Note: the PDK is modified. The flow below ran on IHP SG13G2 with a modified .lib file, in which the cells' delays, pin capacitances and power were randomly rescaled. The results are therefore not those of the original IHP SG13G2. The other PDK files (.lef, .gds, wire RC) are unchanged.

**config.mk**
```make
export PLATFORM = ihp-sg13g2
export DESIGN_NAME = btn_conditioner
export DESIGN_NICKNAME = d
export VERILOG_FILES = /design/src/rtl/btn_conditioner.sv
export SDC_FILE = /design/constraint.sdc
export NUM_CORES = 1
export LEC_CHECK = 0
export BUFFER_PORTS_ARGS = -buffer_cell sg13g2_buf_1
export CELL_PAD_IN_SITES_DETAIL_PLACEMENT = 1
export CELL_PAD_IN_SITES_GLOBAL_PLACEMENT = 2
export CORE_ASPECT_RATIO = 1.2
export CORE_MARGIN = 30
export CORE_UTILIZATION = 44
export CTS_BUF_LIST = sg13g2_buf_8
export CTS_CLUSTER_DIAMETER = 30
export DETAILED_ROUTE_END_ITERATION = 8
export LIB_FILES = /design/modified/sg13g2_stdcell_typ_1p20V_25C.lib
export PLACE_DENSITY_LB_ADDON = 0.1
export SYNTH_ARGS = -nofsm -noshare
export SYNTH_HDL_FRONTEND = slang
export SYNTH_SLANG_ARGS = --single-unit
```
**constraint.sdc**
```tcl
create_clock -name clk -period 1.32 [get_ports clk]
set_clock_uncertainty 0.05 [all_clocks]
set_input_delay 0.33 -clock clk [delete_from_list [all_inputs] [get_ports clk]]
set_output_delay 0.33 -clock clk [all_outputs]
set_load 0.005 [all_outputs]
```
**src/rtl/btn_conditioner.sv**
```systemverilog
`default_nettype none
// btn_conditioner: per-button 2-flop synchroniser, debouncer and press pulse. Rev 1.0
// Optional macro BTN_AUTOREPEAT_EN adds auto-repeat pulses while a button stays held.
module btn_conditioner #(
  parameter int N_BTN           = 3,
  parameter int DEBOUNCE_CYCLES = 1000000,
  parameter int REPEAT_DELAY    = 50000000,
  parameter int REPEAT_PERIOD   = 10000000
) (
  input  logic             clk,
  input  logic             rst,
  input  logic [N_BTN-1:0] btn_raw,
  output logic [N_BTN-1:0] btn_level,
  output logic [N_BTN-1:0] btn_pulse
);

  localparam int            CW       = $clog2(DEBOUNCE_CYCLES + 1);
  localparam logic [CW-1:0] CNT_LAST = CW'(DEBOUNCE_CYCLES - 1);

  generate
    if (DEBOUNCE_CYCLES < 1 || REPEAT_DELAY < 1 || REPEAT_PERIOD < 1) begin : g_param_check
      $error("btn_conditioner: DEBOUNCE_CYCLES, REPEAT_DELAY and REPEAT_PERIOD must be >= 1");
    end
  endgenerate

  generate
    for (genvar i = 0; i < N_BTN; i++) begin : g_chan
      logic          s1;
      logic          s2;
      logic [CW-1:0] cnt;
      logic          level_r;
      logic          pulse_r;
      logic          accept;
      logic          level_next;
      logic          repeat_fire;

      always_comb begin
        accept     = (s2 != level_r) && (cnt == CNT_LAST);
        level_next = accept ? s2 : level_r;
      end

      always_ff @(posedge clk) begin
        if (rst) begin
          s1      <= 1'b0;
          s2      <= 1'b0;
          cnt     <= '0;
          level_r <= 1'b0;
        end else begin
          s1      <= btn_raw[i];
          s2      <= s1;
          level_r <= level_next;
          if (s2 == level_r || accept)
            cnt <= '0;
          else
            cnt <= cnt + 1'b1;
        end
      end

`ifdef BTN_AUTOREPEAT_EN
      localparam int RMAX = (REPEAT_DELAY > REPEAT_PERIOD) ? REPEAT_DELAY : REPEAT_PERIOD;
      localparam int RW   = $clog2(RMAX + 1);
      logic [RW-1:0] rcnt;

      // Down-counter loaded on the press edge; hitting zero while held fires a repeat.
      always_ff @(posedge clk) begin
        if (rst || !level_next)
          rcnt <= '0;
        else if (!level_r)
          rcnt <= RW'(REPEAT_DELAY - 1);
        else if (rcnt == '0)
          rcnt <= RW'(REPEAT_PERIOD - 1);
        else
          rcnt <= rcnt - 1'b1;
      end

      assign repeat_fire = level_r && level_next && (rcnt == '0);
`else
      assign repeat_fire = 1'b0;
`endif

      always_ff @(posedge clk) begin
        if (rst)
          pulse_r <= 1'b0;
        else
          pulse_r <= (level_next && !level_r) || repeat_fire;
      end

      assign btn_level[i] = level_r;
      assign btn_pulse[i] = pulse_r;
    end
  endgenerate

endmodule
`default_nettype wire

```
**ihp-sg13g2_excerpts/config.mk**
```make
# From ihp-sg13g2/config.mk (excerpt)
# The design's config.mk overrides what is set with ?=.
export DONT_USE_CELLS += \
sg13g2_lgcp_1 \
sg13g2_sighold \
sg13g2_slgcp_1 \
sg13g2_dfrbp_2
export IO_PLACER_V ?= Metal2
export IO_PLACER_H ?= Metal3
export MIN_ROUTING_LAYER    ?= Metal2
export MAX_ROUTING_LAYER    ?= Metal5
```
**ihp-sg13g2_excerpts/tech.lef**
```lef
# From ihp-sg13g2/lef/sg13g2_tech.lef (excerpt)
LAYER Metal1
  TYPE ROUTING ;
  DIRECTION HORIZONTAL ;
  PITCH 0.42 ;
  WIDTH 0.16 ;
END Metal1
LAYER Metal2
  TYPE ROUTING ;
  DIRECTION VERTICAL ;
  PITCH 0.48 ;
  WIDTH 0.20 ;
END Metal2
LAYER Metal3
  TYPE ROUTING ;
  DIRECTION HORIZONTAL ;
  PITCH 0.42 ;
  WIDTH 0.20 ;
END Metal3
LAYER Metal4
  TYPE ROUTING ;
  DIRECTION VERTICAL ;
  PITCH 0.48 ;
  WIDTH 0.20 ;
END Metal4
LAYER Metal5
  TYPE ROUTING ;
  DIRECTION HORIZONTAL ;
  PITCH 0.42 ;
  WIDTH 0.20 ;
END Metal5
# From ihp-sg13g2/lef/sg13g2_stdcell.lef (excerpt)
SITE CoreSite
  CLASS CORE ;
  SIZE 0.48 BY 3.78 ;
END CoreSite
```
**ihp-sg13g2_excerpts/setRC.tcl**
```tcl
# From ihp-sg13g2/setRC.tcl (excerpt)
# kohm/um and pF/um, for estimates until the routed wires are extracted.
set_layer_rc -layer Metal2 -resistance 2.53519E-03 -capacitance 1.69121E-04
set_layer_rc -layer Metal3 -resistance 1.54329E-03 -capacitance 1.82832E-04
set_layer_rc -layer Metal4 -resistance 6.31424E-04 -capacitance 1.66454E-04
set_layer_rc -layer Metal5 -resistance 6.84051E-04 -capacitance 8.57431E-05
set_wire_rc -signal -resistance 2.07259E-03 -capacitance 1.73072E-04
set_wire_rc -clock -resistance 2.48603E-03 -capacitance 1.44812E-04
```
**ihp-sg13g2_excerpts/modified/cells.lib**
```liberty
/* modified .lib (not the original values) */
/* An excerpt, not the whole library; the values are the modified ones that the flow read. Cells:
   for some kinds of gate, the type with the most instances after synthesis (run 1). It also covers
   part of the worst setup path after synthesis (run 1). Delay tables are given for some arcs of
   that path, cut to the rows and columns near its slews and loads. Of an arc's conditions, only
   those that set its delay on the path are kept. The other tables are samples, cut to their first
   index points. Other cells, attributes and tables are omitted. */
/* /design/modified/sg13g2_stdcell_typ_1p20V_25C.lib (modified) */
library (sg13g2_stdcell_typ_1p20V_25C) {
  delay_model : table_lookup;
  capacitive_load_unit (1,pf);
  leakage_power_unit : "1pW";
  time_unit : "1ns";
  voltage_unit : "1V";
  input_threshold_pct_fall : 50;
  input_threshold_pct_rise : 50;
  nom_voltage : 1.2;
  output_threshold_pct_fall : 50;
  output_threshold_pct_rise : 50;
  slew_lower_threshold_pct_fall : 20;
  slew_lower_threshold_pct_rise : 20;
  slew_upper_threshold_pct_fall : 80;
  slew_upper_threshold_pct_rise : 80;
  power_lut_template (POWER_7x7ds1) {
    variable_1 : input_transition_time;
    variable_2 : total_output_net_capacitance;
  }
  lu_table_template (TIMING_DELAY_7x7ds1) {
    variable_1 : input_net_transition;
    variable_2 : total_output_net_capacitance;
  }
  power_lut_template (passive_POWER_7x1ds1) {
    variable_1 : input_transition_time;
  }
  cell (sg13g2_a21oi_1) {
    area : 9.072;
    cell_leakage_power : 69.831;
    pin (Y) {
      direction : "output";
      function : "!((A1*A2)+B1)";
      timing () {
        related_pin : "A1";
        timing_sense : negative_unate;
        timing_type : combinational;
        cell_rise (TIMING_DELAY_7x7ds1) {
          index_1 ("0.0186, 0.0966, 0.174");
          index_2 ("0.001, 0.0234");
          values ( \
            "0.0478484, 0.182277", \
            "0.0741008, 0.215385", \
            "0.0884713, 0.243221" \
          );
        }
      }
    }
    pin (A1) {
      direction : "input";
      capacitance : 0.00298378;
    }
    pin (A2) {
      direction : "input";
      capacitance : 0.003019;
    }
    pin (B1) {
      direction : "input";
      capacitance : 0.00284951;
    }
  }
  cell (sg13g2_and2_1) {
    area : 9.072;
    cell_leakage_power : 115.592;
    pin (X) {
      direction : "output";
      function : "(A*B)";
      timing () {
        related_pin : "A";
        timing_sense : positive_unate;
        timing_type : combinational;
        cell_rise (TIMING_DELAY_7x7ds1) {
          index_1 ("0.0186, 0.0966");
          index_2 ("0.001, 0.0234");
          values ( \
            "0.0616567, 0.125626", \
            "0.0915931, 0.156468" \
          );
        }
      }
    }
    pin (A) {
      direction : "input";
      capacitance : 0.00239001;
    }
    pin (B) {
      direction : "input";
      capacitance : 0.00238395;
    }
  }
  cell (sg13g2_buf_1) {
    area : 7.2576;
    cell_leakage_power : 56.2617;
    pin (X) {
      direction : "output";
      function : "A";
    }
    pin (A) {
      direction : "input";
      capacitance : 0.00219549;
    }
  }
  cell (sg13g2_buf_4) {
    area : 14.5152;
    pin (X) {
      direction : "output";
      function : "A";
      timing () {
        related_pin : "A";
        timing_sense : positive_unate;
        timing_type : combinational;
        cell_fall (TIMING_DELAY_7x7ds1) {
          index_1 ("0.0186, 0.0966");
          index_2 ("0.001, 0.0936");
          values ( \
            "0.0530779, 0.107649", \
            "0.0848683, 0.140297" \
          );
        }
      }
    }
    pin (A) {
      direction : "input";
      capacitance : 0.00359109;
    }
  }
  cell (sg13g2_dfrbpq_1) {
    area : 48.9888;
    cell_leakage_power : 479.885;
    pin (Q) {
      direction : "output";
      function : "IQ";
      timing () {
        related_pin : "CLK";
        timing_sense : non_unate;
        timing_type : rising_edge;
        cell_rise (TIMING_DELAY_7x7ds1) {
          index_1 ("0.0186, 0.0966, 0.174");
          index_2 ("0.001, 0.0234");
          values ( \
            "0.118797, 0.168383", \
            "0.147351, 0.197374", \
            "0.16686, 0.21679" \
          );
        }
      }
    }
    pin (CLK) {
      direction : "input";
      capacitance : 0.00240962;
      internal_power () {
        rise_power (passive_POWER_7x1ds1) {
          index_1 ("0.0186, 0.0966");
          values ( \
            "0.00618621, 0.00596988" \
          );
        }
      }
    }
    pin (D) {
      direction : "input";
      capacitance : 0.00123507;
    }
    pin (RESET_B) {
      direction : "input";
      capacitance : 0.00442539;
    }
    ff (IQ,IQN) {
      clear : "RESET_B'";
      clocked_on : "CLK";
      next_state : "D";
    }
  }
  cell (sg13g2_inv_1) {
    area : 5.4432;
    cell_leakage_power : 57.9629;
    pin (Y) {
      direction : "output";
      function : "!(A)";
      timing () {
        related_pin : "A";
        timing_sense : negative_unate;
        timing_type : combinational;
        cell_rise (TIMING_DELAY_7x7ds1) {
          index_1 ("0.0186, 0.0966, 0.174");
          index_2 ("0.001, 0.0234");
          values ( \
            "0.0242663, 0.100178", \
            "0.0470034, 0.150307", \
            "0.058362, 0.190015" \
          );
        }
      }
    }
    pin (A) {
      direction : "input";
      capacitance : 0.00243733;
    }
  }
  cell (sg13g2_mux2_1) {
    area : 18.144;
    cell_leakage_power : 128.096;
    pin (X) {
      direction : "output";
      function : "(!S*A0)+(S*A1)";
      timing () {
        related_pin : "A0";
        timing_sense : positive_unate;
        timing_type : combinational;
        cell_rise (TIMING_DELAY_7x7ds1) {
          index_1 ("0.0186, 0.0966");
          index_2 ("0.001, 0.0234, 0.039");
          values ( \
            "0.0878716, 0.166418, 0.21579", \
            "0.127371, 0.206288, 0.255768" \
          );
        }
      }
    }
    pin (A0) {
      direction : "input";
      capacitance : 0.00244688;
    }
    pin (A1) {
      direction : "input";
      capacitance : 0.00253846;
    }
    pin (S) {
      direction : "input";
      capacitance : 0.00444427;
    }
  }
  cell (sg13g2_nand2_1) {
    area : 7.2576;
    cell_leakage_power : 81.2456;
    pin (Y) {
      direction : "output";
      function : "!(A*B)";
    }
    pin (A) {
      direction : "input";
      capacitance : 0.00219331;
    }
    pin (B) {
      direction : "input";
      capacitance : 0.00226337;
    }
  }
  cell (sg13g2_nand4_1) {
    area : 10.8864;
    pin (Y) {
      direction : "output";
      function : "!(A*B*C*D)";
      timing () {
        related_pin : "C";
        timing_sense : negative_unate;
        timing_type : combinational;
        cell_fall (TIMING_DELAY_7x7ds1) {
          index_1 ("0.0186, 0.0966");
          index_2 ("0.001, 0.0234");
          values ( \
            "0.0926519, 0.300823", \
            "0.122663, 0.335909" \
          );
        }
      }
      timing () {
        related_pin : "D";
        timing_sense : negative_unate;
        timing_type : combinational;
        cell_fall (TIMING_DELAY_7x7ds1) {
          index_1 ("0.0966, 0.174, 0.3294, 0.6408");
          index_2 ("0.001, 0.0234");
          values ( \
            "0.127289, 0.339282", \
            "0.148005, 0.36672", \
            "0.178413, 0.414198", \
            "0.219532, 0.494181" \
          );
        }
      }
    }
    pin (A) {
      direction : "input";
      capacitance : 0.00218198;
    }
    pin (B) {
      direction : "input";
      capacitance : 0.00228786;
    }
    pin (C) {
      direction : "input";
      capacitance : 0.00230209;
    }
    pin (D) {
      direction : "input";
      capacitance : 0.0022795;
    }
  }
  cell (sg13g2_nor2_1) {
    area : 7.2576;
    cell_leakage_power : 46.4372;
    pin (Y) {
      direction : "output";
      function : "!(A+B)";
      internal_power () {
        related_pin : "B";
        rise_power (POWER_7x7ds1) {
          index_1 ("0.0186, 0.0966");
          index_2 ("0.001, 0.0234");
          values ( \
            "0.0019538, 0.00231924", \
            "0.00188083, 0.00209769" \
          );
        }
      }
    }
    pin (A) {
      direction : "input";
      capacitance : 0.00346638;
    }
    pin (B) {
      direction : "input";
      capacitance : 0.00332773;
    }
  }
  cell (sg13g2_nor2_2) {
    area : 10.8864;
    pin (Y) {
      direction : "output";
      function : "!(A+B)";
      timing () {
        related_pin : "B";
        timing_sense : negative_unate;
        timing_type : combinational;
        cell_rise (TIMING_DELAY_7x7ds1) {
          index_1 ("0.0186, 0.0966");
          index_2 ("0.001, 0.0234, 0.039");
          values ( \
            "0.0298185, 0.0953445, 0.139176", \
            "0.0495215, 0.127912, 0.172728" \
          );
        }
      }
    }
    pin (A) {
      direction : "input";
      capacitance : 0.00661578;
    }
    pin (B) {
      direction : "input";
      capacitance : 0.00638892;
    }
  }
  cell (sg13g2_nor4_2) {
    area : 21.7728;
    pin (Y) {
      direction : "output";
      function : "!(A+B+C+D)";
      timing () {
        related_pin : "A";
        timing_sense : negative_unate;
        timing_type : combinational;
        cell_rise (TIMING_DELAY_7x7ds1) {
          index_1 ("0.0186, 0.0966");
          index_2 ("0.001, 0.0468");
          values ( \
            "0.106756, 0.370669", \
            "0.131194, 0.395635" \
          );
        }
      }
    }
    pin (A) {
      direction : "input";
      capacitance : 0.00656512;
    }
    pin (B) {
      direction : "input";
      capacitance : 0.00651756;
    }
    pin (C) {
      direction : "input";
      capacitance : 0.00646615;
    }
    pin (D) {
      direction : "input";
      capacitance : 0.00630873;
    }
  }
  cell (sg13g2_or2_1) {
    area : 9.072;
    cell_leakage_power : 57.4475;
    pin (X) {
      direction : "output";
      function : "(A+B)";
      timing () {
        related_pin : "A";
        timing_sense : positive_unate;
        timing_type : combinational;
        cell_rise (TIMING_DELAY_7x7ds1) {
          index_1 ("0.0186, 0.0966");
          index_2 ("0.001, 0.0234");
          values ( \
            "0.05073, 0.110107", \
            "0.0841774, 0.144025" \
          );
        }
      }
    }
    pin (A) {
      direction : "input";
      capacitance : 0.00237;
    }
    pin (B) {
      direction : "input";
      capacitance : 0.00220524;
    }
  }
  cell (sg13g2_tiehi) {
    area : 7.2576;
    cell_leakage_power : 39.4849;
    pin (L_HI) {
      direction : "output";
      function : "1";
    }
  }
  cell (sg13g2_xor2_1) {
    area : 14.5152;
    cell_leakage_power : 114.587;
    pin (X) {
      direction : "output";
      function : "(A^B)";
      timing () {
        related_pin : "B";
        timing_sense : positive_unate;
        timing_type : combinational;
        when : "!A";
        cell_fall (TIMING_DELAY_7x7ds1) {
          index_1 ("0.0186, 0.0966, 0.174");
          index_2 ("0.001, 0.0234");
          values ( \
            "0.0955381, 0.167414", \
            "0.13237, 0.20595", \
            "0.157451, 0.232882" \
          );
        }
      }
      internal_power () {
        related_pin : "B";
        rise_power (POWER_7x7ds1) {
          index_1 ("0.0186, 0.0966, 0.174");
          index_2 ("0.001, 0.0234, 0.039");
          values ( \
            "0.00675361, 0.00635567, 0.00614993", \
            "0.00609129, 0.00603853, 0.00590561", \
            "0.00594336, 0.00596349, 0.00586594" \
          );
        }
      }
    }
    pin (A) {
      direction : "input";
      capacitance : 0.00563036;
    }
    pin (B) {
      direction : "input";
      capacitance : 0.0050329;
    }
  }
}
```
The following results are with the modified .lib, not the original.
; Word level (Yosys, flattened, before mapping)
; Index checks and enable logic that the tools add are counted.
[classes]
add_sub_neg = 3
eq_ne = 9
n_mux = 3
reduce_logical = 15
[op_table]
columns = op, count
row1 = "adder 20 x 1 -> 20 bit, second input constant", 3
row2 = "equality test 20 bit, second input constant", 3
row3 = logical AND 1 bit, 6
row4 = OR reduction 2 bit, 3
row5 = equality test 1 bit, 3
row6 = logical NOT 1 bit, 3
row7 = logical OR 1 bit, 3
row8 = two-way mux 1 bit, 3
row9 = inequality test 1 bit, 3
[totals]
regBits = 72
input_bits = 5
out_inout_bits = 6
elab_cells = 45

; Longest topological paths before layout
; Gate-level depths: netlist (run 1).
[logic_depth]
ltp_word = 4
mapped_depth = 8
depth_no_buf = 5

; Worst setup path before layout (run 1)
; OpenSTA, ideal clock, no wires.
[synth_path]
path_type = register -> register
startpoint = reg g_chan[1].cnt[2]
endpoint = reg g_chan[1].cnt[17]
setup_time_ps = 92
t_arrival_ps = 971
required_time_ps = 1178
slack_ps = 207
path_stages_with_launch = 7
n_path_buf = 1
synth_period_minus_slack_ps = 1113
cell_sequence = dfrbpq_1 > nand4_1 > buf_4 > nor4_2 > nand4_1 > xor2_1 > nor2_2
[synth_between]
elab_chain_cells = 4
elab_cells_between_ends = 5
classes_between = add/sub: 1 / eq/ne: 1 / reduce/logical: 3
[synth_rtl]
columns = item, line
row1 = start: declaration, 30  ; logic [CW-1:0] cnt;
row2 = start signal: assignment, 55  ; cnt <= cnt + 1'b1;
row3 = branches (longest 4 deep; another with adder 20 x 1 -> 20 bit), n/a
; Parallel ways; which one is timed is not known.
; A chain may end at the register's enable or synchronous reset.

; Final worst setup path (run 1)
[layout_path]
startpoint = reg g_chan[2].cnt[0]
endpoint = reg g_chan[2].cnt[18]
[layout_between]
elab_chain_cells = 4
elab_cells_between_ends = 5
classes_between = add/sub: 1 / eq/ne: 1 / reduce/logical: 3
[layout_rtl]
columns = item, line
row1 = start: declaration, 30
row2 = start signal: assignment, 55
row3 = branches (longest 4 deep; another with adder 20 x 1 -> 20 bit), n/a
; Parallel ways; which one is timed is not known.

; Use of the excerpt's cells after synthesis (run 1)
[synth_cells_by_type]
columns = cell, count, area_um2
row1 = dfrbpq_1, 72, 3527.2
row2 = nor2_1, 69, 500.8
row3 = xor2_1, 31, 450.0
row4 = nand2_1, 25, 181.4
row5 = nand4_1, 17, 185.1
row6 = inv_1, 15, 81.6
row7 = buf_1, 7, 50.8
row8 = and2_1, 6, 54.4
row9 = buf_4, 4, 58.1
row10 = a21oi_1, 2, 18.1
row11 = or2_1, 2, 18.1
row12 = nor4_2, 1, 21.8
row13 = mux2_1, 1, 18.1
row14 = nor2_2, 1, 10.9
row15 = tiehi, 1, 7.3
row16 = other types (13), 92, 1077.8
row17 = total, 346, 6261.5

; Worst setup path after synthesis (run 1), arc by arc
; OpenSTA, ideal clock, no wires.
[synth_launch]
path_type = register -> register
launch_clock_arrival_ns = 0.0000
[synth_arcs]
columns = cell, arc, edge_in_out, in_slew_ns, fanout, load_cap_pF, cell_delay_ns
row1 = dfrbpq_1, CLK->Q, rise->rise, 0.0000, 3, 0.0104, 0.1328
row2 = nand4_1, C->Y, rise->fall, 0.0406, 1, 0.0034, 0.1239
row3 = buf_4, A->X, fall->fall, 0.0951, 5, 0.0218, 0.0967
row4 = nor4_2, A->Y, fall->rise, 0.0288, 7, 0.0193, 0.2155
row5 = nand4_1, D->Y, rise->fall, 0.2214, 1, 0.0050, 0.1968
row6 = xor2_1, B->X, fall->fall, 0.1212, 1, 0.0062, 0.1576
row7 = nor2_2, B->Y, fall->rise, 0.0864, 1, 0.0012, 0.0477
[synth_capture]
t_arrival_ns = 0.9712
required_time_ns = 1.1782
slack_ns = 0.2071

The following results are with the modified .lib, not the original.
==> results of run 1 <==
-- registers in the layout (all words and copies together), names as in the netlist --
register and flops:
g_chan.pulse_r 3, g_chan.cnt 60, g_chan.s1 3, g_chan.s2 3
g_chan.level_r 3
-- cells by family (layout without fill, tap and decap cells) --
logic type / Yosys count / after routing / synth area share [%]
buffers and inverters: 31 / 72 / 4.23
flip-flops: 72 / 72 / 56.3
AND/OR/NAND/NOR: 178 / 178 / 24.6
other: 1 / 72 / 0.116
XOR/XNOR: 60 / 60 / 13.9
AO/OA/AOI/OAI: 3 / 3 / 0.493
multiplexers: 1 / 1 / 0.290
-- final timing paths --
| path | slack [ps] | end | startpoint |
|---|---|---|---|
| hold reg to reg | 160 | g_chan[2].s2 | g_chan[2].s1 |
| hold / removal | 160 | g_chan[2].s2 | g_chan[2].s1 |
| setup reg to reg | 110 | g_chan[2].cnt[18] | g_chan[2].cnt[0] |
| setup / recovery | 110 | g_chan[2].cnt[18] | g_chan[2].cnt[0] |
-- synthesized netlist by cell type, drive strengths merged --
cell	count	share of area (%)
inv	15	1.3
nor4	11	2.1
xor2	31	7.2
nand3b	1	0.20
a21o	1	0.20
mux2	1	0.29
nand2	25	2.9
dfrbpq	72	56
and4	2	0.46
xnor2	29	6.7
buf	16	2.9
nor3	6	0.87
nand2b	4	0.58
nor2b	9	1.3
or2	2	0.29
nor2	70	8.2
tiehi	1	0.12
and2	6	0.87
and3	4	0.81
a21oi	2	0.29
nand4	17	3.0
nand3	20	2.9
or4	1	0.23
-- power by group --
part | internal (mW) | switching (mW)
Sequential | 1.66 | 0.00402
Clock | 0.929 | 0.559
Combinational | 0.0128 | 0.0389
-- cell type report --
type,instances,area (um2),share of cell area [%]
tie,72,523,7.13
clock inverter,8,43.5,0.594
sequential,72,3530,48.1
multi-input combinational,242,2470,33.7
clock buffer,17,401,5.47
inverter,15,81.6,1.11
timing repair buffer,32,281,3.84
-- cell usage in the layout (no fill, tap or decap), types with 2 or more instances in the layout --
cell type  instances
a21oi_1            2
nor2_1            69
xnor2_1           29
and3_1             4
or2_1              2
nand4_1           17
inv_1             23
nor4_1            10
tiehi             72
nand2_1           24
nor3_1             5
xor2_1            31
nand2b_1           4
buf_8             20
dfrbpq_1          72
nand3_1           20
and2_1             6
buf_1             29
and4_1             2
nor2b_1            9
-- per-layer routing --
layer | share of wire [%] | vias to the layer above
Metal1 | - | 1331
Metal2 | 61 | 989
Metal3 | 39 | 4
Metal4 | 0.092 | 0
Metal5 | 0 | -
-- per-stage QoR --
step	cell area (um2)	hold WS, ps	std cells	utilization, %	power [mW]
final	7330	156	458	52.6	3.21
after global placement	6870	149	433	49.3	1.73
after CTS	7320	157	458	52.5	3.26
after global routing	7330	161	458	52.6	3.35
after floorplan	6780	147	417	-	1.72
after detailed placement	6870	152	433	49.3	1.73
==> results.json, run 1 <==
{
  "status": "finished with violations",
  "violations": "max-fanout violations",
  "mappedNetlistArea_um2": 6260,
  "io_buffer_count": 10,
  "wl_per_cell_um": 19.0,
  "drv_fanout": 1,
  "rsz0062_at_grt": "false",
  "critPathLaunchType": "flip-flop",
  "cts-root-buf": "buf_8",
  "dr_total_vias": 2324,
  "hold_viol_final": 0,
  "start_util_pct": 44.9,
  "grt_util_metal3_pct": 5.72,
  "ant_nets": 0,
  "diodes": 0,
  "nets": 457,
  "grt_max_degree": 17,
  "powerDensity_nw_per_um2": 437,
  "cts_resized": 0,
  "wl_mm": 8.72,
  "irDropWorstVdd_uv": 7860,
  "crit_chain": "nand4_1 > nor3_2 > buf_8 > nand4_1 > xor2_1 > nor2_1",
  "tapCellCount": 0,
  "ctsHoldBuffers": 0,
  "grt_usage_pct": 4.02,
  "syn_inst": 346,
  "cts.sinks": 72,
  "fin_ws_ps": 114,
  "fin_tns_setup_ps": 0,
  "drc": 0,
  "clk_latency_ps": 180,
  "critPathBufInv": 1,
  "finalCriticalPeriod_ps": 1210,
  "routed_via_density": 5.07,
  "path_depth": 6,
  "wl_metal2_mm": 5.30,
  "grt_overflow": 0,
  "cts_tree": "done",
  "slowest_delay_ps": 220,
  "holdPathStages": 1,
  "antenna_found_initial": 0,
  "postCtsSetupRepairBufs": 0,
  "core_um2": 13900,
  "dieArea_um2": 32200,
  "die_h_um": 191,
  "final-setup-viol-count": 0,
  "crit_fanout": 7,
  "ys_types": 28,
  "p_leak_nw": 277,
  "cpMostUsedCell": "nand4_1",
  "metal4_length_um": 8,
  "ios": 11,
  "place_ws_ps": 61.7,
  "reg2reg_depth": 6,
  "n_fill_cell": 940,
  "hold_path.class": "flip-flop to flip-flop",
  "metal2_usage_pct": 11.0,
  "hpwl_mm": 6.60,
  "yosys_register_bits": 72,
  "drtIter0Drc": 82,
  "fmax_ghz": 0.829,
  "synth_seq_area_share_pct": 56.3,
  "die_w_um": 169,
  "wl_metal3_mm": 3.41,
  "cts_buffer_depth": 2,
  "worstSetupPathType": "flip-flop to flip-flop",
  "cts_buffers": 17,
  "syn_avg_cell_area_um2": 18.1,
  "slew_headroom_pct": 91.3,
  "worst_slew_pin_slew_ps": 217,
  "grt_pass1_vias": 2534,
  "h-tree-depth": 4,
  "maxSlewViolCount": 0,
  "grt_pass1_wl_mm": 14.8,
  "busiest_layer": "Metal2",
  "cp.required_ps": 1360,
  "area_growth_pct": 17.1,
  "drive_gt1_share_pct": 5.24,
  "cap_violations": 0,
  "yosys_warnings": 1,
  "crit_slowest_cell": "nand4_1",
  "first_pass_iters": 4,
  "crit_family": "simple AND/OR/NAND/NOR gates",
  "clkSlewWorstSetupHoldPaths_ps": 20,
  "cp-end-kind": "flip-flop",
  "num_rows": 34,
  "worstPathArrival_ps": 1250,
  "grtUsagemetal4_pct": 0,
  "fin_crit_sh_pct": 91.4,
  "gp_congestion": 0.481
}
Power figures use the tool's default switching activity.
==> inputs of run 2 (changes only) <==
Settings changed: CTS_BUF_LIST sg13g2_buf_8 to sg13g2_buf_4, SLEW_MARGIN from default to 5.
The following results are with the modified .lib, not the original.
==> results.json, run 2 (synthesis results as in run 1) <==
{
  "cp-end-kind": "flip-flop",
  "regArea_um2": 3530,
  "dr_total_vias": 2314,
  "drc": 0,
  "reg2reg_from": "g_chan[2].cnt[0]",
  "cts-root-buf": "buf_4",
  "reg2reg_depth": 6,
  "internal-power_mw": 2.14,
  "wl_mm": 8.70,
  "h-tree-depth": 4,
  "fin_area_um2": 7180,
  "die_w_um": 169,
  "hold_viol_final": 0,
  "start_util_pct": 44.9,
  "worstPathArrival_ps": 1300,
  "diodes": 0,
  "finalCriticalPeriod_ps": 1220,
  "dp_cells": 433,
  "wl_per_cell_um": 19.0,
  "n_fill_cell": 955,
  "hold_path.class": "flip-flop to flip-flop",
  "routed_via_density": 5.05,
  "clkSlewWorstSetupHoldPaths_ps": 30,
  "dieArea_um2": 32200,
  "postCtsSetupRepairBufs": 0,
  "ios": 11,
  "grt_pass1_vias": 2535,
  "tapCellCount": 0,
  "rr_endpoint": "g_chan[2].cnt[18]",
  "clock_power_share_pct": 35.3,
  "violations": "max-fanout violations",
  "drtIter0Drc": 60,
  "crit_fanout": 7,
  "cts_resized": 0,
  "clk_latency_ps": 230,
  "slew_headroom_pct": 91.4,
  "worst_slew_pin_slew_ps": 217,
  "dpl_cell_area_um2": 6870,
  "grt_overflow": 0,
  "grt_max_degree": 17,
  "num_rows": 34,
  "fin_tns_setup_ps": 0,
  "mostFrequentLayoutCells": "72 x dfrbpq_1, 72 x tiehi, 69 x nor2_1",
  "drv_fanout": 1,
  "seqPwrFrac_pct": 62.7,
  "antenna_found_initial": 0,
  "grt_pass1_wl_mm": 14.7,
  "core_um2": 13900,
  "area_growth_pct": 14.6,
  "maxSlewViolCount": 0,
  "p_switching_uw": 510,
  "cts.sinks": 72,
  "rrSetupSlack_ps": 100,
  "multi_input_area_um2": 2470,
  "fin_ws_ps": 103,
  "combPwrFrac_pct": 2.0,
  "powerDensity_nw_per_um2": 369,
  "cts_tree": "done",
  "drive_gt1_share_pct": 5.46,
  "fmax_ghz": 0.822,
  "worstSetupPathType": "flip-flop to flip-flop",
  "fin_crit_sh_pct": 92.2,
  "place_ws_ps": 61.7,
  "holdPathStages": 1,
  "status": "finished with violations",
  "grt_usage_pct": 3.99,
  "die_h_um": 191,
  "first_pass_iters": 4,
  "nets": 457,
  "rsz0062_at_grt": "false",
  "final-setup-viol-count": 0,
  "crit_end": "g_chan[2].cnt[18]",
  "stdcell_count": 458,
  "setup.worst_path.start": "g_chan[2].cnt[0]",
  "io_buffer_count": 10,
  "gp_congestion": 0.481,
  "cp.required_ps": 1410,
  "largest-register": "g_chan.cnt",
  "largest_register_ffs": 60,
  "p_sw_share_pct": 19.2,
  "critPathLaunchType": "flip-flop",
  "p_leak_nw": 281,
  "hpwl_mm": 6.60,
  "irDropWorstVdd_uv": 5780,
  "ctsHoldBuffers": 0,
  "ant_nets": 0,
  "cts_buffer_depth": 2,
  "cts_buffers": 17,
  "cap_violations": 0
}
## run 2: cell count changes in the layout (fill, tap and decap cells not counted)
cell | before | now
buf_1 | 29 | 28
buf_4 | 0 | 17
buf_8 | 20 | 3
buf_2 | 0 | 1
## run 2: cell type report
type | count | area share, %
inverter | 15 | 1.14
sequential | 72 | 49.1
tie | 72 | 7.28
timing repair buffer | 32 | 3.94
multi-input combinational | 242 | 34.5
clock buffer | 17 | 3.44
clock inverter | 8 | 0.607
## run 2: per-layer routing
metal	wire length [um]	GRT usage [%]	share of wire (%)
Metal2	5290	10.7	61
Metal3	3380	5.81	39
Metal4	28	0	0.32
Metal5	0	0	0
## run 2: power groups by stage
stage / Sequential (mW) / Combinational [mW] / Clock [mW]
CTS: 1.66 / 0.0496 / 0.988
detailed placement: 1.68 / 0.0494 / 0
floorplan: 1.68 / 0.0405 / 0
global route: 1.66 / 0.0626 / 1.07
global placement: 1.68 / 0.0489 / 0
finish: 1.66 / 0.0518 / 0.937
## run 2: how the worst min path moves through the flow
stage	slack, ps	from	to
global placement	150	g_chan[0].s1	g_chan[0].s2
global route	130	btn_raw[0]	g_chan[0].s1
finish	160	g_chan[0].s1	g_chan[0].s2
floorplan	150	g_chan[0].s1	g_chan[0].s2
CTS	160	btn_raw[0]	g_chan[0].s1
detailed placement	150	g_chan[0].s1	g_chan[0].s2
## run 2: stage by stage
step | utilization, % | power [mW] | hold slack (ps)
after floorplan | - | 1.72 | 147
after global placement | 49.3 | 1.73 | 149
after detailed placement | 49.3 | 1.73 | 152
after CTS | 51.4 | 2.70 | 157
after global routing | 51.5 | 2.80 | 135
final | 51.5 | 2.65 | 159
## run 2: critical path: stages (launching register included)
cell      delay [ps]
dfrbpq_1         170
nand4_1          220
nor3_2           180
buf_8            100
nand4_1          170
xor2_1           170
nor2_1            60
==> inputs of run 3 (changes only) <==
Settings changed: CORE_ASPECT_RATIO 1.2 to 0.75, CORE_UTILIZATION 44 to 30.
The following results are with the modified .lib, not the original.
==> results.json, run 3 (synthesis results as in run 1) <==
{
  "fmax_ghz": 0.827,
  "drv_fanout": 1,
  "finalCriticalPeriod_ps": 1210,
  "dieArea_um2": 42000,
  "cp-end-kind": "flip-flop",
  "fin_tns_setup_ps": 0,
  "powerDensity_nw_per_um2": 369,
  "status": "finished with violations",
  "ctsHoldBuffers": 0,
  "rrSetupSlack_ps": 110,
  "total_power_mw": 2.67,
  "hold_path.class": "flip-flop to flip-flop",
  "metal4_length_um": 94,
  "largest-register": "g_chan.cnt",
  "grt_pass1_vias": 2690,
  "nets": 461,
  "fin_crit_sh_pct": 91.6,
  "clkSlewWorstSetupHoldPaths_ps": 30,
  "p_leak_nw": 570,
  "maxSlewViolCount": 0,
  "wl_metal3_mm": 4.10,
  "postCtsSetupRepairBufs": 0,
  "io_buffer_count": 10,
  "reg2reg_depth": 6,
  "worstPathArrival_ps": 1300,
  "grt_overflow": 0,
  "setup.worst_path.start": "g_chan[2].cnt[0]",
  "rsz0062_at_grt": "false",
  "core_um2": 20800,
  "h-tree-depth": 4,
  "gp_congestion": 0.473,
  "hpwl_mm": 6.94,
  "first_pass_iters": 4,
  "crit_end": "g_chan[2].cnt[9]",
  "critPathLaunchType": "flip-flop",
  "crit_fanout": 8,
  "clk_latency_ps": 240,
  "ios": 11,
  "grt_max_degree": 17,
  "worstSetupPathType": "flip-flop to flip-flop",
  "cts.sinks": 72,
  "hold_slack_ps": 159,
  "cap_violations": 0,
  "irDropWorstVdd_uv": 3860,
  "cts_tree": "done",
  "hold_viol_final": 0,
  "wl_mm": 9.09,
  "ant_nets": 0,
  "mostFrequentLayoutCells": "72 x dfrbpq_1, 72 x tiehi, 69 x nor2_1",
  "diodes": 0,
  "final-setup-viol-count": 0,
  "wl_per_cell_um": 19.7,
  "cts-root-buf": "buf_4",
  "largest_register_ffs": 60,
  "drc": 0,
  "wl_metal2_mm": 4.89,
  "drive_gt1_share_pct": 6.71,
  "cts_buffers": 17,
  "num_rows": 33,
  "area_growth_pct": 15.6,
  "drtIter0Drc": 64,
  "worst_slew_pin_slew_ps": 271,
  "reg2reg_from": "g_chan[2].cnt[0]",
  "routed_via_density": 5.04,
  "die_w_um": 227,
  "dr_total_vias": 2330,
  "grt_usage_pct": 3.26,
  "cp.required_ps": 1410,
  "die_h_um": 185,
  "grt_pass1_wl_mm": 15.7,
  "start_util_pct": 30.1,
  "final_util_pct": 34.8,
  "tapCellCount": 0,
  "antenna_found_initial": 0,
  "rr_endpoint": "g_chan[2].cnt[9]",
  "cts_buffer_depth": 2,
  "slew_headroom_pct": 89.2,
  "violations": "max-fanout violations"
}
==> run 3: per-layer routing <==
layer / vias up / track usage (%) / part of all wire (%)
Metal1: 1338 / - / -
Metal2: 979 / 7.62 / 54
Metal3: 13 / 5.64 / 45
Metal4: 0 / 0 / 1.0
Metal5: - / 0 / 0
==> run 3: area by class of cell <==
type                    instances  area (um2)
repair buffers                 36         316
fillers                      1486       13500
clock inverters                 8        43.5
tie cells                      72         523
flip-flops and latches         72        3530
inverters                      15        81.6
clock buffers                  17         247
multi-input cells             242        2500
==> run 3: through the flow <==
step,instance area [um2],setup slack [ps],cells
6_report,7240,111,462
5_1_grt,7240,2.62,462
4_1_cts,7200,58.0,462
3_5_place_dp,6910,69.9,437
3_3_place_gp,6910,53.4,437
2_1_floorplan,6780,207,417
==> run 3: how the worst min path moves through the flow <==
stage / startpoint / endpoint / slack, ps / cells after the start
finish: g_chan[2].s1 / g_chan[2].s2 / 160 / 1
global route: btn_raw[0] / g_chan[0].s1 / 130 / 2
CTS: btn_raw[0] / g_chan[0].s1 / 150 / 2
detailed placement: g_chan[2].s1 / g_chan[2].s2 / 150 / 1
global placement: g_chan[2].s1 / g_chan[2].s2 / 150 / 1
floorplan: g_chan[0].s1 / g_chan[0].s2 / 150 / 1
==> run 3: critical path, cell delays in order (launching register included) <==
cell and delay, ps:
dfrbpq_1 170, and4_1 180, and3_1 150, nand4_1 180, nand2b_1 130, buf_1 180, nor2_1 70
==> run 3: power breakdown <==
group          switching [mW]  internal, mW  total, mW
Combinational          0.0391        0.0140     0.0531
Sequential            0.00411          1.66       1.66
Clock                   0.484         0.469      0.954
==> run 3: what timing repair did <==
| item | CTS | global route |
|---|---|---|
| resized for setup | 0 | 8 |
| endpoints found under the hold margin | 0 | 0 |
| setup endpoints to repair | 0 | 33 |
